**src/rtl/lv1_lv2_arb_pkg.sv**
```systemverilog
// Shared types for the L1-L2 bus arbiter: state encoding,
// core index type and a one-hot helper.
package lv1_lv2_arb_pkg;

    localparam int NUM_CORES = 4;

    typedef logic [1:0] core_idx_t;

    typedef enum logic [1:0] {
        ST_IDLE  = 2'd0,
        ST_PROC  = 2'd1,
        ST_SNOOP = 2'd2,
        ST_LV2   = 2'd3
    } arb_state_e;

    function automatic logic [NUM_CORES-1:0] idx2oh(input core_idx_t idx);
        logic [NUM_CORES-1:0] oh;
        oh = '0;
        oh[idx] = 1'b1;
        return oh;
    endfunction

endpackage

```
**src/rtl/lv1_lv2_bus_arbiter_rr_pick4.sv**
```systemverilog
// rr_pick4: combinational 4-way round-robin picker.
// Search starts at ptr_i and wraps; masked bits never win.
module rr_pick4
    import lv1_lv2_arb_pkg::*;
(
    input  logic [NUM_CORES-1:0] req_i,
    input  core_idx_t            ptr_i,
    input  logic [NUM_CORES-1:0] mask_i,
    output logic [NUM_CORES-1:0] gnt_o,
    output core_idx_t            idx_o,
    output logic                 valid_o
);

    logic [NUM_CORES-1:0] eff;

    assign eff = req_i & ~mask_i;

    // Walk offsets from farthest to nearest so the nearest hit wins.
    always_comb begin
        gnt_o   = '0;
        idx_o   = ptr_i;
        valid_o = 1'b0;
        for (int i = NUM_CORES - 1; i >= 0; i--) begin
            if (eff[ptr_i + core_idx_t'(i)]) begin
                idx_o   = ptr_i + core_idx_t'(i);
                valid_o = 1'b1;
            end
        end
        if (valid_o) begin
            gnt_o = idx2oh(idx_o);
        end
    end

endmodule

```
**src/rtl/lv1_lv2_bus_arbiter.sv**
```systemverilog
// Grant controller for the shared L1-L2 bus; nested snoop/L2 grants.
// Optional watchdog enabled by defining ARB_TIMEOUT_EN.
module lv1_lv2_bus_arbiter
    import lv1_lv2_arb_pkg::*;
#(
    parameter int NUM_CORES      = 4,
    parameter int TIMEOUT_CYCLES = 255
) (
    input  logic                 clk,
    input  logic                 rst_n,
    input  logic [NUM_CORES-1:0] bus_lv1_lv2_req_proc,
    input  logic [NUM_CORES-1:0] bus_lv1_lv2_req_snoop,
    input  logic                 bus_lv1_lv2_req_lv2,
    output logic [NUM_CORES-1:0] bus_lv1_lv2_gnt_proc,
    output logic [NUM_CORES-1:0] bus_lv1_lv2_gnt_snoop,
    output logic                 bus_lv1_lv2_gnt_lv2,
    output logic                 arb_timeout
);

    arb_state_e           state_q, state_d;
    core_idx_t            owner_q, owner_d;
    core_idx_t            snp_q, snp_d;
    core_idx_t            pptr_q, pptr_d;
    core_idx_t            sptr_q, sptr_d;
    logic [NUM_CORES-1:0] gp_q, gp_d;
    logic [NUM_CORES-1:0] gs_q, gs_d;
    logic                 gl_q, gl_d;
    logic                 expire;

    logic [NUM_CORES-1:0] p_gnt, s_gnt;
    core_idx_t            p_idx, s_idx;
    logic                 p_vld, s_vld;
    logic                 own_req;

    rr_pick4 u_pick_proc (
        .req_i   (bus_lv1_lv2_req_proc),
        .ptr_i   (pptr_q),
        .mask_i  ('0),
        .gnt_o   (p_gnt),
        .idx_o   (p_idx),
        .valid_o (p_vld)
    );

    rr_pick4 u_pick_snoop (
        .req_i   (bus_lv1_lv2_req_snoop),
        .ptr_i   (sptr_q),
        .mask_i  (gp_q),
        .gnt_o   (s_gnt),
        .idx_o   (s_idx),
        .valid_o (s_vld)
    );

    assign own_req = bus_lv1_lv2_req_proc[owner_q];

`ifdef ARB_TIMEOUT_EN
    localparam int CW = $clog2(TIMEOUT_CYCLES + 1);

    logic [CW-1:0] cnt_q, cnt_d;
    logic          to_q, to_d;

    // Grant has been held for TIMEOUT_CYCLES cycles in this state.
    assign expire = (state_q != ST_IDLE) &&
                    (cnt_q == CW'(TIMEOUT_CYCLES - 1));

    // Count cycles spent in the current granted state.
    always_comb begin
        cnt_d = '0;
        to_d  = to_q | expire;
        if (state_d == state_q && state_q != ST_IDLE) begin
            cnt_d = cnt_q + 1'b1;
        end
    end

    // Watchdog registers; the flag is sticky until reset.
    always_ff @(posedge clk) begin
        if (!rst_n) begin
            cnt_q <= '0;
            to_q  <= 1'b0;
        end else begin
            cnt_q <= cnt_d;
            to_q  <= to_d;
        end
    end

    assign arb_timeout = to_q;
`else
    assign expire      = 1'b0;
    assign arb_timeout = 1'b0;
`endif

    // Next-state, pointer and grant selection.
    always_comb begin
        state_d = state_q;
        owner_d = owner_q;
        snp_d   = snp_q;
        pptr_d  = pptr_q;
        sptr_d  = sptr_q;
        gp_d    = gp_q;
        gs_d    = gs_q;
        gl_d    = gl_q;
        unique case (state_q)
            ST_IDLE: begin
                if (p_vld) begin
                    state_d = ST_PROC;
                    owner_d = p_idx;
                    gp_d    = p_gnt;
                end
            end
            ST_PROC: begin
                if (!own_req) begin
                    state_d = ST_IDLE;
                    pptr_d  = owner_q + 1'b1;
                    gp_d    = '0;
                end else if (s_vld) begin
                    state_d = ST_SNOOP;
                    snp_d   = s_idx;
                    gs_d    = s_gnt;
                end else if (bus_lv1_lv2_req_lv2) begin
                    state_d = ST_LV2;
                    gl_d    = 1'b1;
                end
            end
            ST_SNOOP: begin
                if (!own_req) begin
                    state_d = ST_IDLE;
                    pptr_d  = owner_q + 1'b1;
                    gp_d    = '0;
                    gs_d    = '0;
                end else if (!bus_lv1_lv2_req_snoop[snp_q]) begin
                    state_d = ST_PROC;
                    sptr_d  = snp_q + 1'b1;
                    gs_d    = '0;
                end
            end
            ST_LV2: begin
                if (!own_req) begin
                    state_d = ST_IDLE;
                    pptr_d  = owner_q + 1'b1;
                    gp_d    = '0;
                    gl_d    = 1'b0;
                end else if (!bus_lv1_lv2_req_lv2) begin
                    state_d = ST_PROC;
                    gl_d    = 1'b0;
                end
            end
            default: begin
                state_d = ST_IDLE;
                gp_d    = '0;
                gs_d    = '0;
                gl_d    = 1'b0;
            end
        endcase
        if (expire) begin
            state_d = ST_IDLE;
            pptr_d  = owner_q + 1'b1;
            gp_d    = '0;
            gs_d    = '0;
            gl_d    = 1'b0;
        end
    end

    // State, pointers and registered grants.
    always_ff @(posedge clk) begin
        if (!rst_n) begin
            state_q <= ST_IDLE;
            owner_q <= '0;
            snp_q   <= '0;
            pptr_q  <= '0;
            sptr_q  <= '0;
            gp_q    <= '0;
            gs_q    <= '0;
            gl_q    <= 1'b0;
        end else begin
            state_q <= state_d;
            owner_q <= owner_d;
            snp_q   <= snp_d;
            pptr_q  <= pptr_d;
            sptr_q  <= sptr_d;
            gp_q    <= gp_d;
            gs_q    <= gs_d;
            gl_q    <= gl_d;
        end
    end

    assign bus_lv1_lv2_gnt_proc  = gp_q;
    assign bus_lv1_lv2_gnt_snoop = gs_q;
    assign bus_lv1_lv2_gnt_lv2   = gl_q;

endmodule

```
**config.mk**
```make
export PLATFORM = ihp-sg13g2
export DESIGN_NAME = lv1_lv2_bus_arbiter
export DESIGN_NICKNAME = d
export VERILOG_FILES = /design/src/rtl/lv1_lv2_arb_pkg.sv /design/src/rtl/lv1_lv2_bus_arbiter_rr_pick4.sv /design/src/rtl/lv1_lv2_bus_arbiter.sv
export SDC_FILE = /design/constraint.sdc
export NUM_CORES = 1
export LEC_CHECK = 0
export ABC_CLOCK_PERIOD_IN_PS = 2700
export BUFFER_PORTS_ARGS = -buffer_cell sg13g2_buf_2
export CAP_MARGIN = 20
export CORE_AREA = 20 20 83 86
export DETAILED_ROUTE_END_ITERATION = 6
export DIE_AREA = 0 0 103 106
export GPL_TIMING_DRIVEN = 0
export HOLD_SLACK_MARGIN = 0.03
export PLACE_DENSITY_LB_ADDON = 0.2
export SLEW_MARGIN = 20
export SYNTH_ARGS = -nofsm -noshare
export SYNTH_HDL_FRONTEND = slang
export SYNTH_SLANG_ARGS = --single-unit
```
**constraint.sdc**
```tcl
create_clock -name clk -period 2.7 [get_ports clk]
set_clock_uncertainty 0.15 [all_clocks]
set_input_delay 0.135 -clock clk [delete_from_list [all_inputs] [get_ports clk]]
set_output_delay 0.135 -clock clk [all_outputs]
set_load 0.1 [all_outputs]
```
### After elaboration in Yosys (flattened, before gate mapping)

Index checks and enable logic that the tools add are counted.

* mux-type cells: 63
* $add $sub $neg: 8
* reductions and logical operators: 14
* order comparisons: 14
* equality and inequality tests: 12
* bitwise gates (word level): 4

Operators with widths (count)
* $lt 2x3->1 const B: 12
* $mux 2: 16
* $mux 1: 25
* $mux 4: 6
* $bmux 1 s2: 10
* $pmux 4 s2: 2
* $ne 2x2->1 const B: 6
* $add 2x1->2 const B: 4
* $add 2x2->2 const B: 4
* $pmux 2 s4: 1
* $reduce_and 4->1: 2
* $ne 3x3->1 const B: 2
* $reduce_and 2->1: 3
* $reduce_and 3->1: 2
* $reduce_and 5->1: 1
* $and 4x4->4: 1
* $demux 1 s2: 2
* $eq 2x2->1 const B: 2
* $ge 2x1->1 const B: 2
* $ne 4x4->1 const B: 1
* $not 4->4: 1
* $reduce_bool 2->1: 2
* $reduce_or 3->1: 1
* $eq 2x1->1 const B: 1
* 4 further kinds: 6

* register bits after elaboration: 19
* output and inout port bits: 10
* input bits: 11

### Depth between registers and ports, before layout

* word-level depth: 15
* depth in mapped cells: 6
* gate-level depth less buffers: 5

### Modules after synthesis

From an unflattened synthesis, not the netlist that was laid out.

* cells, all modules: 188
* area total of the unflattened synthesis: 2621.7 um^2

By module, submodules not included
* lv1_lv2_bus_arbiter: area each 1774.5 um^2, cells an instance 104, instances 1
* rr_pick4 (u_pick_snoop): area each 426.3 um^2, cells an instance 42, instances 1
* rr_pick4 (u_pick_proc): area each 420.9 um^2, cells an instance 42, instances 1

### Worst setup path after synthesis

Ideal clock, no wire load.

* kind: reg-to-reg
* from: register gp_q[3], in the netlist bus_lv1_lv2_gnt_proc[3]
* to: register gs_q[1], in the netlist bus_lv1_lv2_gnt_snoop[1]
* slack: 1.315 ns
* library setup time: 0.130 ns
* data required time: 2.420 ns
* buffers on the path: 1
* data arrival time: 1.105 ns
* stages on the path, launching flop included: 7
* cells stage by stage: dfrbpq_1 -> nand2b_1 -> and4_1 -> buf_2 -> nor2_2 -> nand4_1 -> o21ai_1

* word-level cells in the longest chain between the ends: 15

RTL lines
* from (decl): RTL line lv1_lv2_bus_arbiter.sv:25 `logic [NUM_CORES-1:0] gp_q, gp_d;`
* from (signal assigned): RTL line lv1_lv2_bus_arbiter.sv:179 `gp_q <= gp_d;`
* $not 4->4 *: RTL line lv1_lv2_bus_arbiter_rr_pick4.sv:16 `assign eff = req_i & ~mask_i;`
* $and 4x4->4 *: RTL line lv1_lv2_bus_arbiter_rr_pick4.sv:16
* $bmux 1 s2: RTL line lv1_lv2_bus_arbiter_rr_pick4.sv:24 `if (eff[ptr_i + core_idx_t'(i)]) begin`
* $mux 1 (not written as such): RTL line lv1_lv2_bus_arbiter_rr_pick4.sv:24
* $mux 2 (4 in series): RTL line lv1_lv2_bus_arbiter_rr_pick4.sv:24
* $lt 2x3->1 (not written as such) / $ge 2x1->1 (equally long branches): RTL line lv1_lv2_arb_pkg.sv:19 `oh[idx] = 1'b1;`
* $logic_and 1x1->1 (not written as such): RTL line lv1_lv2_arb_pkg.sv:19
* $mux 1 (not written as such): RTL line lv1_lv2_arb_pkg.sv:19
* $demux 1 s2: RTL line lv1_lv2_arb_pkg.sv:19
* $mux 4: RTL line lv1_lv2_bus_arbiter.sv:114 `end else if (s_vld) begin`
* $mux 4: RTL line lv1_lv2_bus_arbiter.sv:110 `if (!own_req) begin`
* $pmux 4 s2: RTL line lv1_lv2_bus_arbiter.sv:101 `unique case (state_q)`
* to (signal assigned): RTL line lv1_lv2_bus_arbiter.sv:180 `gs_q <= gs_d;`
* to (decl): RTL line lv1_lv2_bus_arbiter.sv:26 `logic [NUM_CORES-1:0] gs_q, gs_d;`

Every way passes the cells marked *; elsewhere a longest branch is shown, timed or not. The select of a mux whose other input is x is not followed.
A chain may end at the register's enable or synchronous reset.

### Final worst setup path

* from: register owner_q[0]
* to: register gs_q[2], in the netlist bus_lv1_lv2_gnt_snoop[2]

* word-level cells in the longest chain between the ends: 4

RTL lines
* from (decl): RTL line lv1_lv2_bus_arbiter.sv:21 `core_idx_t owner_q, owner_d;`
* from (signal assigned): RTL line lv1_lv2_bus_arbiter.sv:175 `owner_q <= owner_d;`
* $bmux 1 s2 *: RTL line lv1_lv2_bus_arbiter.sv:53 `assign own_req = bus_lv1_lv2_req_proc[owner_q];`
* $mux 1 (not written as such) *: RTL line lv1_lv2_bus_arbiter.sv:53
* $ne 3x3->1 (no line) (tied with other cells)
* $reduce_and 4->1 (no line) / $pmux 4 s2 (equally long branches)

Marks and branches as above.

==> flow_results.org <==
** Outcome
- Run status :: complete, no violations

** Place
- Last weighted congestion value of the routability-driven placer :: 0.491
- Counting tap cells, the placed design contains a total of 187 instances.
- Final HPWL DP :: 3410 um
- Port Buffer Count :: 19

** Pwr
- Total power divided by cell area :: 254 nW/um2
- Overall power after layout :: around 680 uW
- Maximum resistive drop on vdd :: roughly 3900 uV
- For this design the static power due to leakage is 84.0 nW.

** Floorplan
- 21 I/O pins were placed.
- The total area inside the core boundary comes to 3770 um2.
- Die Span X :: ~100 um
- After floorplanning, the core was divided into 16 placement rows.
- Initial Util :: 60.1%
- The die covers 10900 um2.
- The die is 106 um tall.
- Number of tap instances :: 0

** Synthesis
- After technology mapping, the gate count stands at roughly 150.
- Synth top area share :: 41.0%
- Distinct cell type count after synthesis :: 37
- The share of the Yosys chip area taken by registers is 41.0%.
- Avg Cell Area, Syn :: between 15 and 20 um2
- Main synth FF type :: dfrbpq_1
- Synthesis warning total :: 1
- The synthesized design spends more area on one cell type than any other, namely dfrbpq_1.
- After synthesis the cells add up to 2270 um2.
- Synthesis inferred 19 register bits.
- Dominant cells by area after synthesis :: dfrbpq_1 (41%), nand3_1 (5.2%), o21ai_1 (5.2%)

** Min path
- The startpoint identified for the worst hold timing path is bus_lv1_lv2_req_proc[3].
- Hold path cells :: 4
- HP Class :: primary input to register
- Hold endpoint :: bus_lv1_lv2_gnt_proc[0]

** Clock tree
- The H-tree was split into 2 levels.
- Clock latency at the later pin of the worst-skew pair :: 190 ps
- Clk buf depth :: 2
- Clk slew on worst S/H paths :: roughly 50 ps
- Number of buffers created by CTS :: 5
- Post-CTS timing repair inserted 0 buffers for setup.
- Root buffer cell :: buf_2
- TritonCTS built the clock tree.
- Clock sink count :: 19

** Routing
- In the routed design, unresolved DRC markers number 0.
- After detailed routing, the number of vias per cell comes to between 6 and 7.
- After the first detailed-routing iteration, the DRC count stood at 50.
- Routed length per instance :: 21.6 um
- For this block, the routed nets add up to 4220 um of wire.
- For this run, the detailed router's first-pass iteration total came to 4.
- Once detail routing completed, the nets flagged for antenna violations numbered 0.
- Count of vias placed by the detailed router :: 1173

** Setup path
- Among all stages on the critical path, the largest delay is contributed by mux4_1.
- In this run the worst setup path begins at owner_q[0].
- Max FO, Critical Path :: 8
- The setup path with the least slack is of type register to register.
- Crit-path cells :: mux4_1 > buf_8 > buf_1 > and2_1 > a21oi_1 > nand3_1 > o21ai_1
- Slack of the worst reg-to-reg path :: 1140 ps
- STA classifies the critical path startpoint as a register.
- Critical Path Max Stage Delay :: 280 ps
- The worst register-to-register path begins at owner_q[0].
- Count of buffering cells on the critical path with inverters included :: 2
- Worst R2R End :: bus_lv1_lv2_gnt_snoop[2]
- Required time of the critical path :: 2600 ps
- In this design, the largest share of critical-path delay is due to multiplexers.
- STA classifies the critical path endpoint as a register.
- Number of cells traversed by the worst register-to-register path :: 7
- Data on the critical path arrives at its endpoint at 1470 ps.

** Cells and area
- 0 antenna diodes ended up in the layout.
- Fin nets :: 207
- Share of layout cells above drive strength 1 :: 18.5%
- The finished layout holds 195 standard cells, fillers aside.
- Area growth, synth to finish :: 18.3%

** Global route
- Total global-route track usage :: 5.75%
- Summed over all layers, the global routing overflow is 0.
- First-pass GRT wire length :: between 6000 and 7000 um
- Entering global routing, the biggest net connects 9 pins.
- Initial antenna violation count :: 0
- Via count of the first global-routing pass :: 1141

** Timing
- At the pin with the least slew margin, the transition time is 229 ps.
- The number of max-fanout violations in the final report is 0.
- Number of pins with negative max-slew slack in the final report :: 0
- Setup repair after global routing left no endpoint under its margin.
- Setup violations remaining at the end of the flow were counted as 0.
- Final TNS setup :: 0 ps
- Static timing analysis puts the maximum clock frequency at around 0.64 GHz.
- Counting I/O delays and the setup requirement, the final critical path takes 1560 ps.
- In this run the tightest slew margin relative to its limit is about 90%.
- Number of endpoints with negative hold slack in the final report :: 0
- Dividing the final minimum period by the clock period gives 57.9%.

** Job
- Across the run, the number of max-cap violations was 0.
## layer usage
layer / vias to the layer above / global-route usage [%] / routed length [um]
Metal1: 609 / - / -
Metal2: 520 / 15.9 / 2460
Metal3: 44 / 8.13 / 1590
Metal4: 0 / 0.230 / 171
Metal5: - / 0 / 0
## logic make-up (layout without fill, tap and decap cells)
group | after synthesis | count (layout) | share of synthesized area (%)
compound gates | 29 | 29 | 12.8
buf+inv | 13 | 44 | 6.40
flops | 19 | 19 | 41.0
mux | 5 | 5 | 5.92
other cells | 2 | 20 | 0.640
xor+xnor | 2 | 2 | 1.28
simple gates | 76 | 76 | 31.9
## cell type report
type,count,area (um2)
plain buffers,6,107
clock buffers,5,45.4
clock inverters,1,5.44
fillers,177,1090
inverters,7,38.1
multi-input cells,112,1180
flip-flops and latches,19,931
tie cells,20,145
repair buffers,25,234
## synth_stat cells, types with 3 or more instances
cell       n
dfrbpq_1  19
nand3_1   13
o21ai_1   13
a21oi_1    9
nor2_1     9
nand2_1    8
nand2b_1   8
and2_1     7
inv_1      7
nor3_1     6
nand4_1    5
nor2b_1    5
a21o_1     4
nand3b_1   3
## layout by cell type (no fill, tap or decap), types with 2 or more instances in the layout
cell and count:
a221oi_1 2, nand3_1 13, dfrbpq_1 19, buf_1 6, nand2b_1 8, tiehi 19, nand3b_1 3, nand2_1 8
dlygate4sd3_1 2, o21ai_1 13, nor3_1 6, and4_1 2, mux2_2 2, a21o_1 4, inv_1 8, and2_1 7
mux4_1 2, or2_1 2, a21oi_1 9, nand4_1 5, nor2_2 2, nor2_1 9, buf_2 25, nor2b_1 5
## through the flow
stage / setup WS (ps) / hold slack (ps) / cell area (um2) / util [%]
4_1_cts: 1180 / 143 / 2680 / 71.1
5_1_grt: 1040 / 159 / 2680 / 71.1
2_1_floorplan: 1310 / 84.6 / 2400 / -
6_report: 1140 / 145 / 2680 / 71.1
3_3_place_gp: 1400 / 130 / 2570 / 68.1
3_5_place_dp: 1200 / 133 / 2600 / 68.9
## worst max path at each step
stage	endpoint	slack, ps	cells after the start
floorplan	bus_lv1_lv2_gnt_snoop[1]	1310	6
global placement	bus_lv1_lv2_gnt_snoop[3]	1400	6
detailed placement	bus_lv1_lv2_gnt_snoop[2]	1200	7
CTS	bus_lv1_lv2_gnt_snoop[2]	1180	7
global route	bus_lv1_lv2_gnt_snoop[2]	1040	7
finish	bus_lv1_lv2_gnt_snoop[2]	1140	7
## worst register-to-register path, stage by stage, from the launching register on
cell and delay (ps):
dfrbpq_1 240, mux4_1 280, buf_8 90, buf_1 140, and2_1 130, a21oi_1 210, nand3_1 130, o21ai_1 60
## what timing repair did
action,CTS,global route
hold buffers,2,0
endpoints found under the hold margin,3,0
gates resized for setup,0,0
## power breakdown
part / internal, mW / total, mW / switching (mW)
logic: 0.0656 / 0.165 / 0.0990
registers: 0.407 / 0.421 / 0.0146
clock network: 0.0379 / 0.0972 / 0.0592
total: 0.510 / 0.683 / 0.173
## flip-flops by register name, indices dropped and copies added, names as in the netlist
signal and flops:
snp_q 2, bus_lv1_lv2_gnt_lv2 1, state_q 2, bus_lv1_lv2_gnt_proc 4
owner_q 2, sptr_q 2, pptr_q 2, bus_lv1_lv2_gnt_snoop 4
Power figures use the tool's default switching activity.
